===== config.mk =====
export PLATFORM = asap7
export DESIGN_NAME = iaoq_prefetch_queue
export DESIGN_NICKNAME = d
export VERILOG_FILES = /design/src/rtl/iaoq_prefetch_queue_pkg.sv /design/src/rtl/iaoq_queue_ram.sv /design/src/rtl/iaoq_prefetch_queue.sv
export SDC_FILE = /design/constraint.sdc
export NUM_CORES = 1
export LEC_CHECK = 0
export BUFFER_PORTS_ARGS = -buffer_cell BUFx4_ASAP7_75t_R
export CAP_MARGIN = 20
export CORE_MARGIN = 0.5
export CORE_UTILIZATION = 50
export CORNER = WC
export DETAILED_ROUTE_END_ITERATION = 10
export PLACE_DENSITY = 0.71
export SLEW_MARGIN = 20
export SYNTH_ARGS = -nofsm -noshare
export SYNTH_HDL_FRONTEND = slang
export SYNTH_SLANG_ARGS = --single-unit

===== constraint.sdc =====
# times in ps, capacitances in fF
create_clock -name clk -period 600 [get_ports clk]
set_input_delay 90 -clock clk [delete_from_list [all_inputs] [get_ports clk]]
set_output_delay 90 -clock clk [all_outputs]
set_load 10 [all_outputs]

===== src/rtl/iaoq_prefetch_queue_pkg.sv =====
// Shared fetch-path constants for the PA-RISC instruction prefetch queue.
package iaoq_prefetch_queue_pkg;

    localparam int          INST_W_DEF = 32;
    localparam int          PC_W_DEF   = 32;
    localparam int          PC_STEP    = 4;
    localparam logic [31:0] NOP_INST   = 32'h0800_0240;  // OR r0,r0,r0

endpackage


===== src/rtl/iaoq_queue_ram.sv =====
// Entry storage for the prefetch queue: one write port, one async read port, no reset.
module iaoq_queue_ram
    import iaoq_prefetch_queue_pkg::*;
#(
    parameter int DEPTH     = 4,
    parameter int WIDTH     = INST_W_DEF + PC_W_DEF,
    parameter int ADDR_BITS = $clog2(DEPTH)
) (
    input  logic                 clk,
    input  logic                 we,
    input  logic [ADDR_BITS-1:0] waddr,
    input  logic [WIDTH-1:0]     wdata,
    input  logic [ADDR_BITS-1:0] raddr,
    output logic [WIDTH-1:0]     rdata
);

    logic [WIDTH-1:0] mem [DEPTH];

    always_ff @(posedge clk) begin
        if (we) begin
            mem[waddr] <= wdata;
        end
    end

    assign rdata = mem[raddr];

endmodule


===== src/rtl/iaoq_prefetch_queue.sv =====
// Fetch PC owner and circular {inst, pc} prefetch queue feeding IF/ID, with
// redirect flush and PA-RISC nullification of the next instruction.
module iaoq_prefetch_queue
    import iaoq_prefetch_queue_pkg::*;
#(
    parameter int              INST_W   = INST_W_DEF,
    parameter int              PC_W     = PC_W_DEF,
    parameter int              ADDR_W   = 8,
    parameter int              DEPTH    = 4,
    parameter logic [PC_W-1:0] RESET_PC = '0,
    parameter int              CNT_W    = $clog2(DEPTH + 1)
) (
    input  logic              clk,
    input  logic              reset,
    output logic [ADDR_W-1:0] imem_addr,
    input  logic [INST_W-1:0] imem_data,
    input  logic              imem_ready,
    input  logic              redirect,
    input  logic [PC_W-1:0]   redirect_target,
    input  logic              nullify,
    input  logic              deq_ready,
    output logic              deq_valid,
    output logic [INST_W-1:0] deq_inst,
    output logic [PC_W-1:0]   deq_pc,
    output logic [CNT_W-1:0]  count,
    output logic              full,
    output logic              empty
);

    localparam int               PTR_W   = $clog2(DEPTH);
    localparam int               ENT_W   = INST_W + PC_W;
    localparam logic [CNT_W-1:0] DEPTH_C = CNT_W'(DEPTH);

    logic [PC_W-1:0]  fpc;
    logic [PTR_W-1:0] head;
    logic [PTR_W-1:0] tail;
    logic             null_pend;
    logic             pop;
    logic             enq;
    logic             null_eff;
    logic             wr_en;
    logic [ENT_W-1:0] rd_ent;
    logic             unused_tgt_lo;

    assign empty    = (count == '0);
    assign full     = (count == DEPTH_C);
    assign pop      = !empty && (deq_ready || nullify);
    // A full queue still accepts a fetch when the head leaves the same cycle.
    assign enq      = imem_ready && (!full || pop);
    // Nullify on an empty queue targets the next fetched entry, even this cycle's.
    assign null_eff = null_pend || (nullify && empty);
    assign wr_en    = enq && !null_eff && !redirect && !reset;

    assign unused_tgt_lo = ^redirect_target[1:0];

    always_ff @(posedge clk) begin
        if (reset) begin
            fpc       <= RESET_PC;
            head      <= '0;
            tail      <= '0;
            count     <= '0;
            null_pend <= 1'b0;
        end else if (redirect) begin
            fpc       <= {redirect_target[PC_W-1:2], 2'b00};
            head      <= '0;
            tail      <= '0;
            count     <= '0;
            null_pend <= 1'b0;
        end else begin
            if (enq) begin
                fpc       <= fpc + PC_W'(PC_STEP);
                null_pend <= 1'b0;
            end else begin
                null_pend <= null_eff;
            end
            if (wr_en) begin
                tail <= tail + 1'b1;
            end
            if (pop) begin
                head <= head + 1'b1;
            end
            count <= count + CNT_W'(wr_en) - CNT_W'(pop);
        end
    end

    iaoq_queue_ram #(
        .DEPTH    (DEPTH),
        .WIDTH    (ENT_W),
        .ADDR_BITS(PTR_W)
    ) u_ram (
        .clk  (clk),
        .we   (wr_en),
        .waddr(tail),
        .wdata({imem_data, fpc}),
        .raddr(head),
        .rdata(rd_ent)
    );

    assign imem_addr = fpc[ADDR_W-1:0];
    assign deq_valid = !empty;
    assign deq_inst  = empty ? '0 : rd_ent[ENT_W-1:PC_W];
    assign deq_pc    = empty ? '0 : rd_ent[PC_W-1:0];

endmodule

===== asap7_excerpts/config.mk =====
# From asap7/config.mk (excerpt)
# The design's config.mk overrides what is set with ?=.
export DONT_USE_CELLS          = *x1p*_ASAP7* *xp*_ASAP7*
export DONT_USE_CELLS          += SDF* ICG*
export MIN_ROUTING_LAYER       ?= M2
export MIN_CLK_ROUTING_LAYER   ?= M4
export MAX_ROUTING_LAYER       ?= M7

===== asap7_excerpts/tech.lef =====
# From asap7/lef/asap7_tech_1x_201209.lef (excerpt)
LAYER M2
  TYPE ROUTING ;
  DIRECTION HORIZONTAL ;
  WIDTH 0.018 ;
  PITCH 0.045 0.036 ;
END M2
LAYER M3
  TYPE ROUTING ;
  DIRECTION VERTICAL ;
  PITCH 0.036 ;
  WIDTH 0.018 ;
END M3
LAYER M4
  TYPE ROUTING ;
  DIRECTION HORIZONTAL ;
  PITCH 0.048 ;
  WIDTH 0.024 ;
END M4
LAYER M5
  TYPE ROUTING ;
  DIRECTION VERTICAL ;
  PITCH 0.048 ;
  WIDTH 0.024 ;
END M5
LAYER M6
  TYPE ROUTING ;
  DIRECTION HORIZONTAL ;
  PITCH 0.064 ;
  WIDTH 0.032 ;
END M6
LAYER M7
  TYPE ROUTING ;
  DIRECTION VERTICAL ;
  PITCH 0.064 ;
  WIDTH 0.032 ;
  TYPE ROUTING ;
  DIRECTION VERTICAL ;
END M7
# From asap7/lef/asap7sc7p5t_28_R_1x_220121a.lef (excerpt)
SITE asap7sc7p5t
  CLASS CORE ;
  SIZE 0.054 BY 0.270 ;
END asap7sc7p5t

===== asap7_excerpts/setRC.tcl =====
# From asap7/setRC.tcl (excerpt)
# kohm/um and fF/um, for estimates until the routed wires are extracted.
set_layer_rc -layer M2 -resistance 4.62311E-02 -capacitance 1.84542E-01
set_layer_rc -layer M3 -resistance 3.63251E-02 -capacitance 1.53955E-01
set_layer_rc -layer M4 -resistance 2.03083E-02 -capacitance 1.89434E-01
set_layer_rc -layer M5 -resistance 1.93005E-02 -capacitance 1.71593E-01
set_layer_rc -layer M6 -resistance 1.18619E-02 -capacitance 1.76146E-01
set_layer_rc -layer M7 -resistance 1.25311E-02 -capacitance 1.47030E-01
set_wire_rc -signal -resistance 3.23151E-02 -capacitance 1.73323E-01
set_wire_rc -clock -resistance 5.13971E-02 -capacitance 1.44549E-01

===== asap7_excerpts/cells.lib =====
/* Parts of the Liberty data used for synthesis and timing (excerpt, values as in the source).
   Cells: for some kinds of gate, the type with the most total area after synthesis of the first
   run. It also covers part of the worst setup path after layout of the first run. Delay tables are
   given for some arcs of that path. Units and nominal conditions, the same in each file, are given
   once. Other cells, attributes and tables are omitted. */
/* asap7/lib/NLDM/asap7sc7p5t_INVBUF_RVT_SS_nldm_220122.lib.gz */
library (asap7sc7p5t_INVBUF_RVT_SS_nldm_211120) {
  delay_model : table_lookup;
  capacitive_load_unit (1,ff);
  leakage_power_unit : "1pW";
  time_unit : "1ps";
  voltage_unit : "1V";
  nom_temperature : 100;
  nom_voltage : 0.63;
  operating_conditions (PVT_0P63V_100C) {
    process : 1;
    temperature : 100;
    voltage : 0.63;
  }
  lu_table_template (delay_template_7x7_x1) {
    variable_1 : input_net_transition;
    variable_2 : total_output_net_capacitance;
  }
  cell (BUFx12f_ASAP7_75t_R) {
    area : 0.26244;
    pin (Y) {
      direction : output;
      function : "A";
      timing () {
        related_pin : "A";
        timing_sense : positive_unate;
        timing_type : combinational;
        cell_fall (delay_template_7x7_x1) {
          index_1 ("5, 10, 20, 40, 80, 160, 320");
          index_2 ("5.76, 11.52, 23.04, 46.08, 92.16, 184.32, 368.64");
          values ( \
            "23.6918, 27.183, 32.9669, 43.2012, 62.624, 100.929, 177.244", \
            "25.4986, 28.969, 34.8363, 45.0602, 64.4995, 102.77, 179.099", \
            "29.0593, 32.5401, 38.3437, 48.5893, 68.0338, 106.332, 182.655", \
            "35.9052, 39.4659, 45.3064, 55.5714, 74.96, 113.255, 189.539", \
            "45.8674, 49.6192, 55.7432, 66.1975, 85.6424, 123.823, 200.111", \
            "59.0847, 63.2252, 69.7302, 80.5908, 100.303, 138.447, 214.637", \
            "76.0352, 80.6907, 87.8992, 99.342, 119.361, 157.613, 233.772" \
          );
        }
      }
    }
    pin (A) {
      direction : input;
      capacitance : 2.17579;
    }
  }
  cell (BUFx2_ASAP7_75t_R) {
    area : 0.0729;
    leakage_power () {
      value : 1885.9;
    }
    pin (Y) {
      direction : output;
      function : "A";
    }
    pin (A) {
      direction : input;
      capacitance : 0.5065;
    }
  }
}
/* asap7/lib/NLDM/asap7sc7p5t_OA_RVT_SS_nldm_211120.lib.gz */
library (asap7sc7p5t_OA_RVT_SS_nldm_211120) {
  lu_table_template (delay_template_7x7_x1) {
    variable_1 : input_net_transition;
    variable_2 : total_output_net_capacitance;
  }
  cell (OA211x2_ASAP7_75t_R) {
    area : 0.11664;
    pin (Y) {
      direction : output;
      function : "(A1 * B * C) + (A2 * B * C)";
      timing () {
        related_pin : "A2";
        timing_sense : positive_unate;
        timing_type : combinational;
        cell_fall (delay_template_7x7_x1) {
          index_1 ("5, 10, 20, 40, 80, 160, 320");
          index_2 ("1.44, 2.88, 5.76, 11.52, 23.04, 46.08, 92.16");
          values ( \
            "48.666, 54.7872, 64.5092, 80.645, 109.886, 166.202, 278.06", \
            "50.0065, 56.1222, 65.7965, 82.0525, 111.264, 167.607, 279.45", \
            "52.4528, 58.554, 68.2722, 84.5117, 113.744, 170.089, 281.951", \
            "58.2497, 64.3504, 74.0541, 90.2688, 119.549, 175.933, 287.756", \
            "70.5449, 76.6304, 86.3603, 102.518, 131.786, 188.052, 299.871", \
            "88.66, 95.2225, 105.325, 122.179, 151.641, 207.836, 319.654", \
            "113.472, 120.685, 131.54, 148.657, 179.026, 235.326, 346.927" \
          );
        }
      }
    }
    pin (A1) {
      direction : input;
      capacitance : 0.452518;
    }
    pin (A2) {
      direction : input;
      capacitance : 0.481403;
    }
    pin (B) {
      direction : input;
      capacitance : 0.364942;
    }
    pin (C) {
      direction : input;
      capacitance : 0.375156;
    }
  }
  cell (OA21x2_ASAP7_75t_R) {
    area : 0.10206;
    leakage_power () {
      value : 2495.68;
    }
    pin (Y) {
      direction : output;
      function : "(A1 * B) + (A2 * B)";
    }
    pin (A1) {
      direction : input;
      capacitance : 0.513005;
    }
    pin (A2) {
      direction : input;
      capacitance : 0.542924;
    }
    pin (B) {
      direction : input;
      capacitance : 0.531608;
    }
  }
}
/* asap7/lib/NLDM/asap7sc7p5t_SEQ_RVT_SS_nldm_220123.lib */
library (asap7sc7p5t_SEQ_RVT_SS_nldm_220123) {
  lu_table_template (delay_template_7x7) {
    variable_1 : input_net_transition;
    variable_2 : total_output_net_capacitance;
  }
  cell (DFFHQNx1_ASAP7_75t_R) {
    area : 0.2916;
    leakage_power () {
      value : 3148.24;
    }
    pin (QN) {
      direction : output;
      function : "IQN";
    }
    pin (CLK) {
      direction : input;
      capacitance : 0.446638;
    }
    pin (D) {
      direction : input;
      capacitance : 0.524726;
    }
    ff (IQN,IQNN) {
      clocked_on : "CLK";
      next_state : "!D";
    }
  }
  cell (DFFHQNx3_ASAP7_75t_R) {
    area : 0.32076;
    pin (QN) {
      direction : output;
      function : "IQN";
      timing () {
        related_pin : "CLK";
        timing_sense : non_unate;
        timing_type : rising_edge;
        cell_fall (delay_template_7x7) {
          index_1 ("5, 10, 20, 40, 80, 160, 320");
          index_2 ("1.44, 2.88, 5.76, 11.52, 23.04, 46.08, 92.16");
          values ( \
            "101.417, 109.181, 121.636, 140.162, 167.208, 211.193, 289.426", \
            "103.338, 111.086, 123.555, 142.097, 169.209, 213.121, 291.38", \
            "106.925, 114.678, 127.128, 145.661, 172.727, 216.691, 294.949", \
            "113.859, 121.628, 134.066, 152.595, 179.669, 223.633, 301.893", \
            "124.55, 132.312, 144.758, 163.283, 190.325, 234.322, 312.585", \
            "139.535, 147.334, 159.775, 178.304, 205.346, 249.353, 327.616", \
            "160.321, 168.084, 180.547, 199.075, 226.13, 270.046, 348.382" \
          );
        }
      }
    }
    pin (CLK) {
      direction : input;
      capacitance : 0.447474;
    }
    pin (D) {
      direction : input;
      capacitance : 0.52504;
    }
    ff (IQN,IQNN) {
      clocked_on : "CLK";
      next_state : "!D";
    }
  }
}
/* asap7/lib/NLDM/asap7sc7p5t_SIMPLE_RVT_SS_nldm_211120.lib.gz */
library (asap7sc7p5t_SIMPLE_RVT_SS_nldm_211120) {
  cell (AND2x2_ASAP7_75t_R) {
    area : 0.08748;
    leakage_power () {
      value : 2258.46;
    }
    pin (Y) {
      direction : output;
      function : "(A * B)";
    }
    pin (A) {
      direction : input;
      capacitance : 0.447496;
    }
    pin (B) {
      direction : input;
      capacitance : 0.490388;
    }
  }
  cell (NAND2x1_ASAP7_75t_R) {
    area : 0.08748;
    leakage_power () {
      value : 1019.9;
    }
    pin (Y) {
      direction : output;
      function : "(!A) + (!B)";
    }
    pin (A) {
      direction : input;
      capacitance : 0.924899;
    }
    pin (B) {
      direction : input;
      capacitance : 0.924444;
    }
  }
}

; ---- Cells and area after synthesis of the first run, for the excerpt's cell types
[synth_cells_by_type]
columns = cell, count, area_um2
row1 = DFFHQNx1, 288, 83.981
row2 = NAND2x1, 248, 21.695
row3 = OA21x2, 178, 18.167
row4 = OA211x2, 126, 14.697
row5 = BUFx2, 159, 11.591
row6 = AND2x2, 122, 10.673
row7 = types not in the excerpt (24), 481, 40.970
row8 = total, 1602, 201.773

; ---- Slew, load and delay along the final worst setup path of the first run
; Loads are pin plus wire capacitance. Wire resistance can move a delay away from a plain table lookup.
[layout_path_start]
path_type = register -> output
launch_clock_arrival_ps = 140.5
[layout_arcs]
columns = cell, arc, edges, wire_delay_in_ps, input_transition_ps, fanout, load_cap_fF, cell_delay_ps, t_out_ps
row1 = DFFHQNx3, CLK->QN, rise->fall, 0.0, 21.4, 3, 6.29, 129.2, 269.7
row2 = BUFx12f, A->Y, fall->fall, 0.4, 66.6, 7, 17.42, 47.3, 317.4
row3 = BUFx12f, A->Y, fall->fall, 2.3, 28.9, 27, 24.33, 37.1, 356.8
row4 = OA211x2, A2->Y, fall->fall, 11.9, 48.7, 1, 0.78, 58.1, 426.9
row5 = OA21x2, A2->Y, fall->fall, 0.1, 20.9, 1, 1.64, 41.2, 468.1
row6 = BUFx6f, A->Y, fall->fall, 0.2, 18.9, 1, 10.37, 35.7, 504.1
[layout_capture]
t_arrival_ps = 505.2
t_required_ps = 510.0
setup_slack_ps = 4.8

==> results of run 1 <==
## power by group through the flow
stage	combinational (mW)	sequential [mW]	clock, mW
2_1_floorplan	0.138	0.547	0
3_3_place_gp	0.155	0.552	0
3_5_place_dp	0.157	0.552	0
4_1_cts	0.163	0.538	0.360
5_1_grt	0.173	0.541	0.377
6_report	0.165	0.539	0.357
## state kept, by name (all words and copies together), names as in the netlist, named ones only
| register | count |
|---|---|
| u_ram.mem | 248 |
| fpc | 30 |
| count | 3 |
| head | 2 |
| tail | 2 |
| null_pend | 1 |
## worst min-delay path, stage by stage
cell and delay (ps):
BUFx2 23, BUFx4 37, AO32x1 31
## kinds of logic after synthesis
family,after synthesis,share of synthesized area (%)
AOI/OAI and AO/OA,497,26.4
other,1,0.0217
buffers and inverters,308,9.14
and+or+nand+nor,497,21.9
xor gates and xnor gates,11,0.874
DFF,288,41.6
## worst max-delay path by stage
stage | depth (start not counted) | to | slack, ps
after floorplan | 6 | deq_pc[22] | 66
after global placement | 6 | u_ram.mem[1][16] | 77
after detailed placement | 5 | fpc[26] | 74
after CTS | 4 | deq_pc[29] | -6
after global routing | 6 | deq_pc[18] | -14
final | 5 | deq_pc[16] | 5
## repair_timing
action | in CTS | in global routing
setup buffers | 7 | 6
hold endpoints to repair | 81 | 2
gates resized for setup | 48 | 129
gates cloned | 1 | 5
setup endpoints to repair | 63 | 62
hold buffers | 50 | 1
pin swaps | 0 | 3
## routing by layer
layer	global-route usage, %	vias up
M3	22.8	766
M1	-	5590
M5	2.32	2
M4	2.62	133
M6	0	0
M7	0	-
M2	27.9	7717
## area by class of cell
cell class,count,area [µm²],area share [%]
well taps,148,4.32,1.85
clock buffers,66,8.65,3.71
flip-flops and latches,288,84.0,36.1
repair inverters,1,0.0875,0.0376
multi-input cells,1005,99.7,42.8
repair buffers,263,29.4,12.6
clock inverters,1,0.0729,0.0313
inverters,144,6.42,2.76
tie cells,4,0.175,0.0751
## metrics by stage
step | std cells | setup slack (ps)
after floorplan | 1605 | 66.4
after global placement | 1783 | 76.8
after detailed placement | 1783 | 74.0
after CTS | 1908 | -6.03
after global routing | 1920 | -14.3
final | 1920 | 4.81
## placed cells by master, fill, tap and decap left out, types with 11 or more instances in the layout
cell      count
NAND2x1     244
OA211x2     126
AND2x2      122
BUFx6f       60
OR3x1        21
OR4x1        19
BUFx4        85
DFFHQNx1    286
AO32x1       11
BUFx4f       17
OR2x2        13
AO21x1      102
AOI21x1      49
BUFx2       107
BUFx8        34
AO22x1       15
OA21x2      178
NOR2x1       45
INVx1       142
==> results_dict.tcl, run 1 <==
set metrics [dict create \
    start_util_pct 50.4 \
    numCtsBuffers 37 \
    coreArea_um2 400 \
    core.rowCount 74 \
    synthArstFlopShare_pct 0 \
    critical_path.cell_chain "BUFx12f, BUFx12f, OA211x2, OA21x2, BUFx6f" \
    topRoutingLayerUsed "M6" \
    ys_ff_latch 288 \
    wl_m2_um 1700 \
    power_frac_comb_pct 15.6 \
    min_to "fpc[16]" \
    maxSlewViolCount 0 \
    p_sw_uw 252 \
    ant_nets 0 \
    synth_area_leader_cell "DFFHQNx1" \
    cp.arrival_ps 505 \
    clock_skew_ps 12.0 \
    final_area_um2 233 \
    worst_pin_slew_ps 210 \
    die-area_um2 445 \
    diodes 0 \
    grt_max_degree 56 \
    first_pass_iters 4 \
    postSynthAreaPerCell_um2 0.126 \
    die_h_um 21.1 \
    clk_latency_ps 144 \
    seq_area_frac_synth_pct 41.6 \
    hold_viol 0 \
    leakage_nw 3490 \
    die_w_um 21.1 \
    p_int_uw 806 \
    routedWlPerCell_um 2.21 \
    grt_pass1_vias 12926 \
    slew_headroom_pct 34.4 \
    p_sw_share_pct 23.8 \
    final_nets 1814 \
    synth.most_common_cell "DFFHQNx1" \
    pwr-share-clk_pct 33.7 \
    worstHoldPathType "primary input to flop" \
    fin_tns_setup_ps 0 \
    final_util_pct 58.2 \
    status "completed" \
    crit_required_ps 510 \
    synth_common_cells "288 x DFFHQNx1, 248 x NAND2x1, 178 x OA21x2, 159 x BUFx2, 144 x INVx1" \
    reg2reg_depth 5 \
    fin_crit_sh_pct 99.2 \
    cp.buffers_inverters 3 \
    ys_top_cells_by_area "DFFHQNx1 42%, NAND2x1 11%, OA21x2 9.0%, OA211x2 7.3%, BUFx2 5.7%" \
    via_count 14208 \
    r2r-end "fpc[26]" \
    max-clock-path-buffers 3 \
    m4_length_um 402 \
    grt_usage_pct 11.4 \
    fillers 2043 \
    maxCapViolCount 0 \
    yosysWarningCount 1 \
    path_clk_slew_ps 22 \
    ys_types 30 \
    hpwl_um 2650 \
    io_pins 148 \
    route.final.wire_length_um 4240 \
    grt_setup_unrepaired "true" \
    hp-start "redirect_target[16]" \
    htreeDepth 2 \
    rrSetupSlack_ps 57 \
    gr-total-overflow 0 \
    cts_tree "done" \
    ys.flop_type "DFFHQNx1" \
    finalCriticalPeriod_ps 595 \
    postSynthCellCount 1602 \
    place.gp.congestion 0.544 \
    cts_root_buf "BUFx4" \
    hold_depth 3 \
    crit_type "flop to output port" \
    portBuffers 141 \
    critPathSlowestCell "DFFHQNx3" \
    slowest_delay_ps 129 \
    power_mw 1.06 \
    viasPerCell 7.40 \
    critical_path.startpoint_type "flop" \
    cp_max_fo 27 \
    routed-wl-m3_um 2030 \
    layout-drive-gt1-share_pct 44.9 \
    grt_pass1_wl_um 6490 \
    cp_common_cell "BUFx12f" \
    hold-worst-slack_ps 16.8 \
    synth_top_cell_area_share_pct 41.6 \
    drt_iter0_drc 252 \
    fmax_mhz 1680 \
    area_growth_syn_to_layout_pct 15.4 \
    post_dp_cell_area_um2 214 \
    timing.rr.start "fpc[6]" \
    path_delay_family "flip-flops" \
    setup_viol 0 \
    end_kind "output port" \
    drc 0 \
    p_seq_share_pct 50.7 \
    ir_drop_uv 2000 \
    netlist_area_um2 202 \
    clkSinkCount 288 \
    pwr_density_cell_nw_per_um2 4560 \
]
Power figures use the tool's default switching activity.
==> inputs of run 2 (changes only) <==
--- a/config.mk
+++ b/config.mk
@@ -10,9 +10,9 @@
 export CORE_MARGIN = 0.5
 export CORE_UTILIZATION = 50
 export CORNER = WC
+export CTS_BUF_LIST = BUFx16f_ASAP7_75t_R
 export DETAILED_ROUTE_END_ITERATION = 10
 export PLACE_DENSITY = 0.71
-export SLEW_MARGIN = 20
 export SYNTH_ARGS = -nofsm -noshare
 export SYNTH_HDL_FRONTEND = slang
 export SYNTH_SLANG_ARGS = --single-unit
==> run 2 against run 1 <==
  * Utilization fell by 2.6 points
  * Non-clock buffer count fell by 68
  * First-iteration DRC count rose by 29%
  * Hold slack improved by 16 ps
  * Final cell count fell by 5.4%
  * Sequential power barely moved
  * Wire length fell by 4.2%
  * Die area did not move
  * Fmax rose by 2.5%
  * Power rose by 1.1%
  * Sequential share of layout area rose by 1.7 points
  * Critical path depth did not move
  * Largest cell class unchanged
  * Largest power group unchanged
  * Highest routed layer is now M5
==> results_dict.tcl, run 2 (same netlist as run 1, synthesis figures left out) <==
set metrics [dict create \
    largest_register "u_ram.mem" \
    maxSlewViolCount 0 \
    critPathSlowestCell "DFFHQNx3" \
    leakage_nw 3200 \
    place.gp.congestion 0.544 \
    grt_max_degree 61 \
    p_seq_share_pct 50.1 \
    final-seq-area_um2 84.0 \
    die_w_um 21.1 \
    slew_headroom_pct 33.4 \
    die-area_um2 445 \
    fin_crit_sh_pct 96.8 \
    cts_root_buf "BUFx16f" \
    crit_required_ps 510 \
    portBuffers 141 \
    coreArea_um2 400 \
    largest_reg_flops 248 \
    post_dp_cell_area_um2 214 \
    dp.cells 1783 \
    path_clk_slew_ps 23 \
    start_util_pct 50.4 \
    diodes 0 \
    die_h_um 21.1 \
    fin_cells 1816 \
    max-clock-path-buffers 3 \
    numCtsBuffers 18 \
    cts_hold_buffers 0 \
    gr-total-overflow 0 \
    end_kind "output port" \
    first_pass_iters 4 \
    worst_pin_slew_ps 213 \
    grt_pass1_wl_um 6310 \
    area_growth_syn_to_layout_pct 10.2 \
    route.final.wire_length_um 4070 \
    drt_iter0_drc 326 \
    routed-wl-m3_um 1940 \
    htreeDepth 1 \
    cts_tree "done" \
    layout-drive-gt1-share_pct 41.2 \
    finalCriticalPeriod_ps 581 \
    drc 0 \
    dp_slack_ps 74.0 \
    path_delay_family "buffers and inverters" \
    core.rowCount 74 \
    final_area_um2 222 \
    maxCapViolCount 0 \
    layout_commonest_cell "DFFHQNx1" \
    crit_type "flop to output port" \
    grt_pass1_vias 12436 \
    critical_path.cell_chain "BUFx6f, BUFx3, OA211x2, OA21x2, BUFx4" \
    multiInputGateArea_um2 99.3 \
    p_sw_uw 260 \
    worstHoldPathType "primary input to flop" \
    ir_drop_uv 2560 \
    wl_m2_um 1680 \
    p_sw_share_pct 24.2 \
    m4_length_um 357 \
    grt_usage_pct 11.0 \
    io_pins 148 \
    setup_viol 0 \
    final_cell_mix "286 x DFFHQNx1, 248 x NAND2x1, 178 x OA21x2" \
    hpwl_um 2650 \
    cp.buffers_inverters 3 \
    cp.arrival_ps 491 \
    fillers 2054 \
    clock_skew_ps 10.8 \
    critical_path.startpoint_type "flop" \
    slowest_delay_ps 114 \
    via_count 13718 \
    viasPerCell 7.55 \
    power_frac_comb_pct 14.7 \
    top_regs "u_ram.mem (248), fpc (30), count (3)" \
    p_int_uw 810 \
    final_nets 1726 \
    pwr_density_cell_nw_per_um2 4830 \
    cp_max_fo 24 \
    clk_latency_ps 100 \
    fin_tns_setup_ps 0 \
    grt_setup_unrepaired "false" \
    status "completed" \
    fmax_mhz 1720 \
    pwr-share-clk_pct 35.2 \
    clkSinkCount 288 \
    ant_nets 0 \
    setup_ws_ps 19.5 \
    hold_viol 0 \
    routedWlPerCell_um 2.24 \
]
run 2: timing repair:
item | CTS | global route
setup buffers | 1 | 0
pin swaps | 0 | 0
gates cloned | 0 | 0
gates resized for setup | 3 | 5
setup endpoints to repair | 53 | 19
run 2: per-stage QoR:
stage / utilization [%] / total power, mW / hold WS (ps)
final: 55.6 / 1.07 / 32.7
after global routing: 55.6 / 1.10 / 27.6
after CTS: 55.5 / 1.08 / 27.0
after detailed placement: 53.4 / 0.709 / 81.4
after global placement: 53.4 / 0.707 / 80.5
after floorplan: - / 0.685 / 79.0
run 2: power groups by stage:
stage	combinational [mW]	sequential (mW)	clock, mW
detailed placement	0.157	0.552	0
CTS	0.158	0.538	0.380
global placement	0.155	0.552	0
finish	0.158	0.538	0.378
floorplan	0.138	0.547	0
global route	0.165	0.540	0.394
run 2: area by class of cell:
class / count / share of cell area (%)
clock buffers: 23 / 3.32
clock inverters: 9 / 0.505
inverters: 144 / 2.86
multi-input cells: 1005 / 44.7
flip-flops and latches: 288 / 37.8
well taps: 148 / 1.94
tie cells: 4 / 0.0787
repair buffers: 195 / 8.87
run 2: final timing paths:
path                                           from               end  slack, ps  depth (start not counted)
worst max-delay path                           flop        deq_pc[13]         19                          5
worst min-delay path            redirect_target[24]           fpc[24]         33                          2
worst max register to register               fpc[6]           fpc[26]         67                          5
worst min register to register     u_ram.mem[0][18]  u_ram.mem[0][18]         80                          1
run 2: layer usage:
metal	part of all wire (%)	global-route usage, %	up-vias
M7	0	0	-
M4	8.8	2.10	94
M2	41	27.5	7528
M5	2.0	1.59	0
M6	0	0	0
M1	-	-	5398
M3	48	22.2	698
==> inputs of run 3 (changes only) <==
--- a/config.mk
+++ b/config.mk
@@ -5,7 +5,7 @@
 export SDC_FILE = /design/constraint.sdc
 export NUM_CORES = 1
 export LEC_CHECK = 0
-export BUFFER_PORTS_ARGS = -buffer_cell BUFx4_ASAP7_75t_R
+export BUFFER_PORTS_ARGS = -buffer_cell BUFx2_ASAP7_75t_R
 export CAP_MARGIN = 20
 export CORE_MARGIN = 0.5
 export CORE_UTILIZATION = 50
==> constraint.sdc (replaced) <==
# times in ps, capacitances in fF
create_clock -name clk -period 700 [get_ports clk]
set_input_delay 105 -clock clk [delete_from_list [all_inputs] [get_ports clk]]
set_output_delay 105 -clock clk [all_outputs]
set_load 10 [all_outputs]
==> run 3 against run 2 <==
  * Sequential cell count did not move
  * Via count decreased by 2.6%
  * Wire length fell by 1.8%
  * Clock-buffer cell count is 6 lower
  * Design area is 3.8% lower
  * Sequential share of layout area up 1.5 points
  * Highest routed layer unchanged
  * Final cell count fell by 1.3%
==> results_dict.tcl, run 3 (same netlist as run 1, synthesis figures left out) <==
set metrics [dict create \
    routedWlPerCell_um 2.23 \
    cts_tree "done" \
    dp_slack_ps 122 \
    clock_skew_ps 8.17 \
    via_count 13357 \
    ir_drop_uv 1970 \
    hpwl_um 2550 \
    cp.arrival_ps 569 \
    grt_max_degree 63 \
    m3_usage_pct 22.3 \
    die_h_um 21.1 \
    hold_viol 0 \
    fin_crit_sh_pct 96.3 \
    max-clock-path-buffers 3 \
    htreeDepth 1 \
    route.final.wire_length_um 3990 \
    crit_type "flop to output port" \
    hold-worst-slack_ps 40.7 \
    drc 0 \
    layout_commonest_cell "DFFHQNx1" \
    cts_setup_buffers 0 \
    post_dp_cell_area_um2 208 \
    layout-drive-gt1-share_pct 40.0 \
    setup_viol 0 \
    fillers 2045 \
    grt_pass1_vias 12126 \
    die_w_um 21.1 \
    crit_required_ps 595 \
    worst_pin_slew_ps 228 \
    diodes 0 \
    cts_hold_buffers 0 \
    io_pins 148 \
    end_kind "output port" \
    area_growth_syn_to_layout_pct 6.03 \
    critical_path.startpoint_type "flop" \
    worstHoldPathType "primary input to flop" \
    cp_common_cell "BUFx2" \
    leakage_nw 2920 \
    largest_reg_flops 248 \
    setup_ws_ps 25.7 \
    numCtsBuffers 17 \
    start_util_pct 50.4 \
    post_cts_resized 0 \
    top_usage_layer "M2" \
    multiInputGateArea_um2 99.3 \
    core.rowCount 74 \
    fin_tns_setup_ps 0 \
    place.gp.congestion 0.539 \
    clk_latency_ps 97 \
    maxCapViolCount 0 \
    first_pass_iters 4 \
    grt_pass1_wl_um 6190 \
    cp_max_fo 38 \
    final_area_um2 214 \
    drt_iter0_drc 235 \
    viasPerCell 7.45 \
    m4_usage_pct 2.32 \
    critPathSlowestCell "DFFHQNx3" \
    ant_nets 0 \
    final_cell_mix "286 x DFFHQNx1, 248 x NAND2x1, 178 x OA21x2" \
    cts_root_buf "BUFx16f" \
    final_nets 1705 \
    pwr_density_cell_nw_per_um2 4010 \
    coreArea_um2 400 \
    rrSetupSlack_ps 139 \
    use_m2_pct 25.8 \
    maxSlewViolCount 0 \
    grt_setup_unrepaired "false" \
    critical_path.cell_chain "BUFx2, NAND2x1, OA211x2, OA21x2, BUFx2" \
    largest_register "u_ram.mem" \
    path_clk_slew_ps 22 \
    die-area_um2 445 \
    slowest_delay_ps 187 \
    top_regs "u_ram.mem (248), fpc (30), count (3)" \
    fmax_mhz 1480 \
    clkSinkCount 288 \
    final-seq-area_um2 84.0 \
    status "completed" \
    gr-total-overflow 0 \
    finalCriticalPeriod_ps 674 \
    grt_usage_pct 10.7 \
    slew_headroom_pct 28.9 \
    portBuffers 141 \
]
## run 3: path summary, 6_finish.rpt
check	endpoint	startpoint	depth (start not counted)
hold / removal	fpc[16]	redirect_target[16]	2
hold reg to reg	u_ram.mem[0][31]	u_ram.mem[0][31]	1
setup reg to reg	count[2]	count[1]	7
setup / recovery	deq_inst[5]	flop	5
## run 3: final cells by class
type / count / share of cell area (%)
Clock buffer: 17 / 2.55
Inverter: 144 / 2.96
Sequential cell: 288 / 39.3
Tie cell: 4 / 0.0818
Timing Repair Buffer: 175 / 6.39
Clock inverter: 12 / 0.307
Multi-Input combinational cell: 1005 / 46.4
Tap cell: 148 / 2.02
## run 3: stage by stage
stage | cells | power (mW) | util (%)
after floorplan | 1605 | 0.587 | -
after global placement | 1764 | 0.601 | 51.9
after detailed placement | 1764 | 0.603 | 51.9
after CTS | 1793 | 0.860 | 53.4
after global routing | 1793 | 0.879 | 53.4
final | 1793 | 0.857 | 53.4
## run 3: per-layer routing
layer / up-vias / wire length, µm
M5: 0 / 98
M3: 620 / 1940
M6: 0 / 0
M1: 5354 / -
M2: 7288 / 1590
M7: - / 0
M4: 95 / 356
## run 3: power breakdown
group | leakage [nW] | internal, mW | switching, mW
clock network | 128 | 0.134 | 0.132
registers | 822 | 0.434 | 0.0292
logic | 1970 | 0.0743 | 0.0503
total | 2920 | 0.643 | 0.211
## run 3: worst max-delay path: cells and delay by family, from the launching register on
family / cells / cell delay [ps]
buf+inv: 2 / 160
compound gates: 2 / 99
flops: 1 / 186
simple gates: 1 / 21
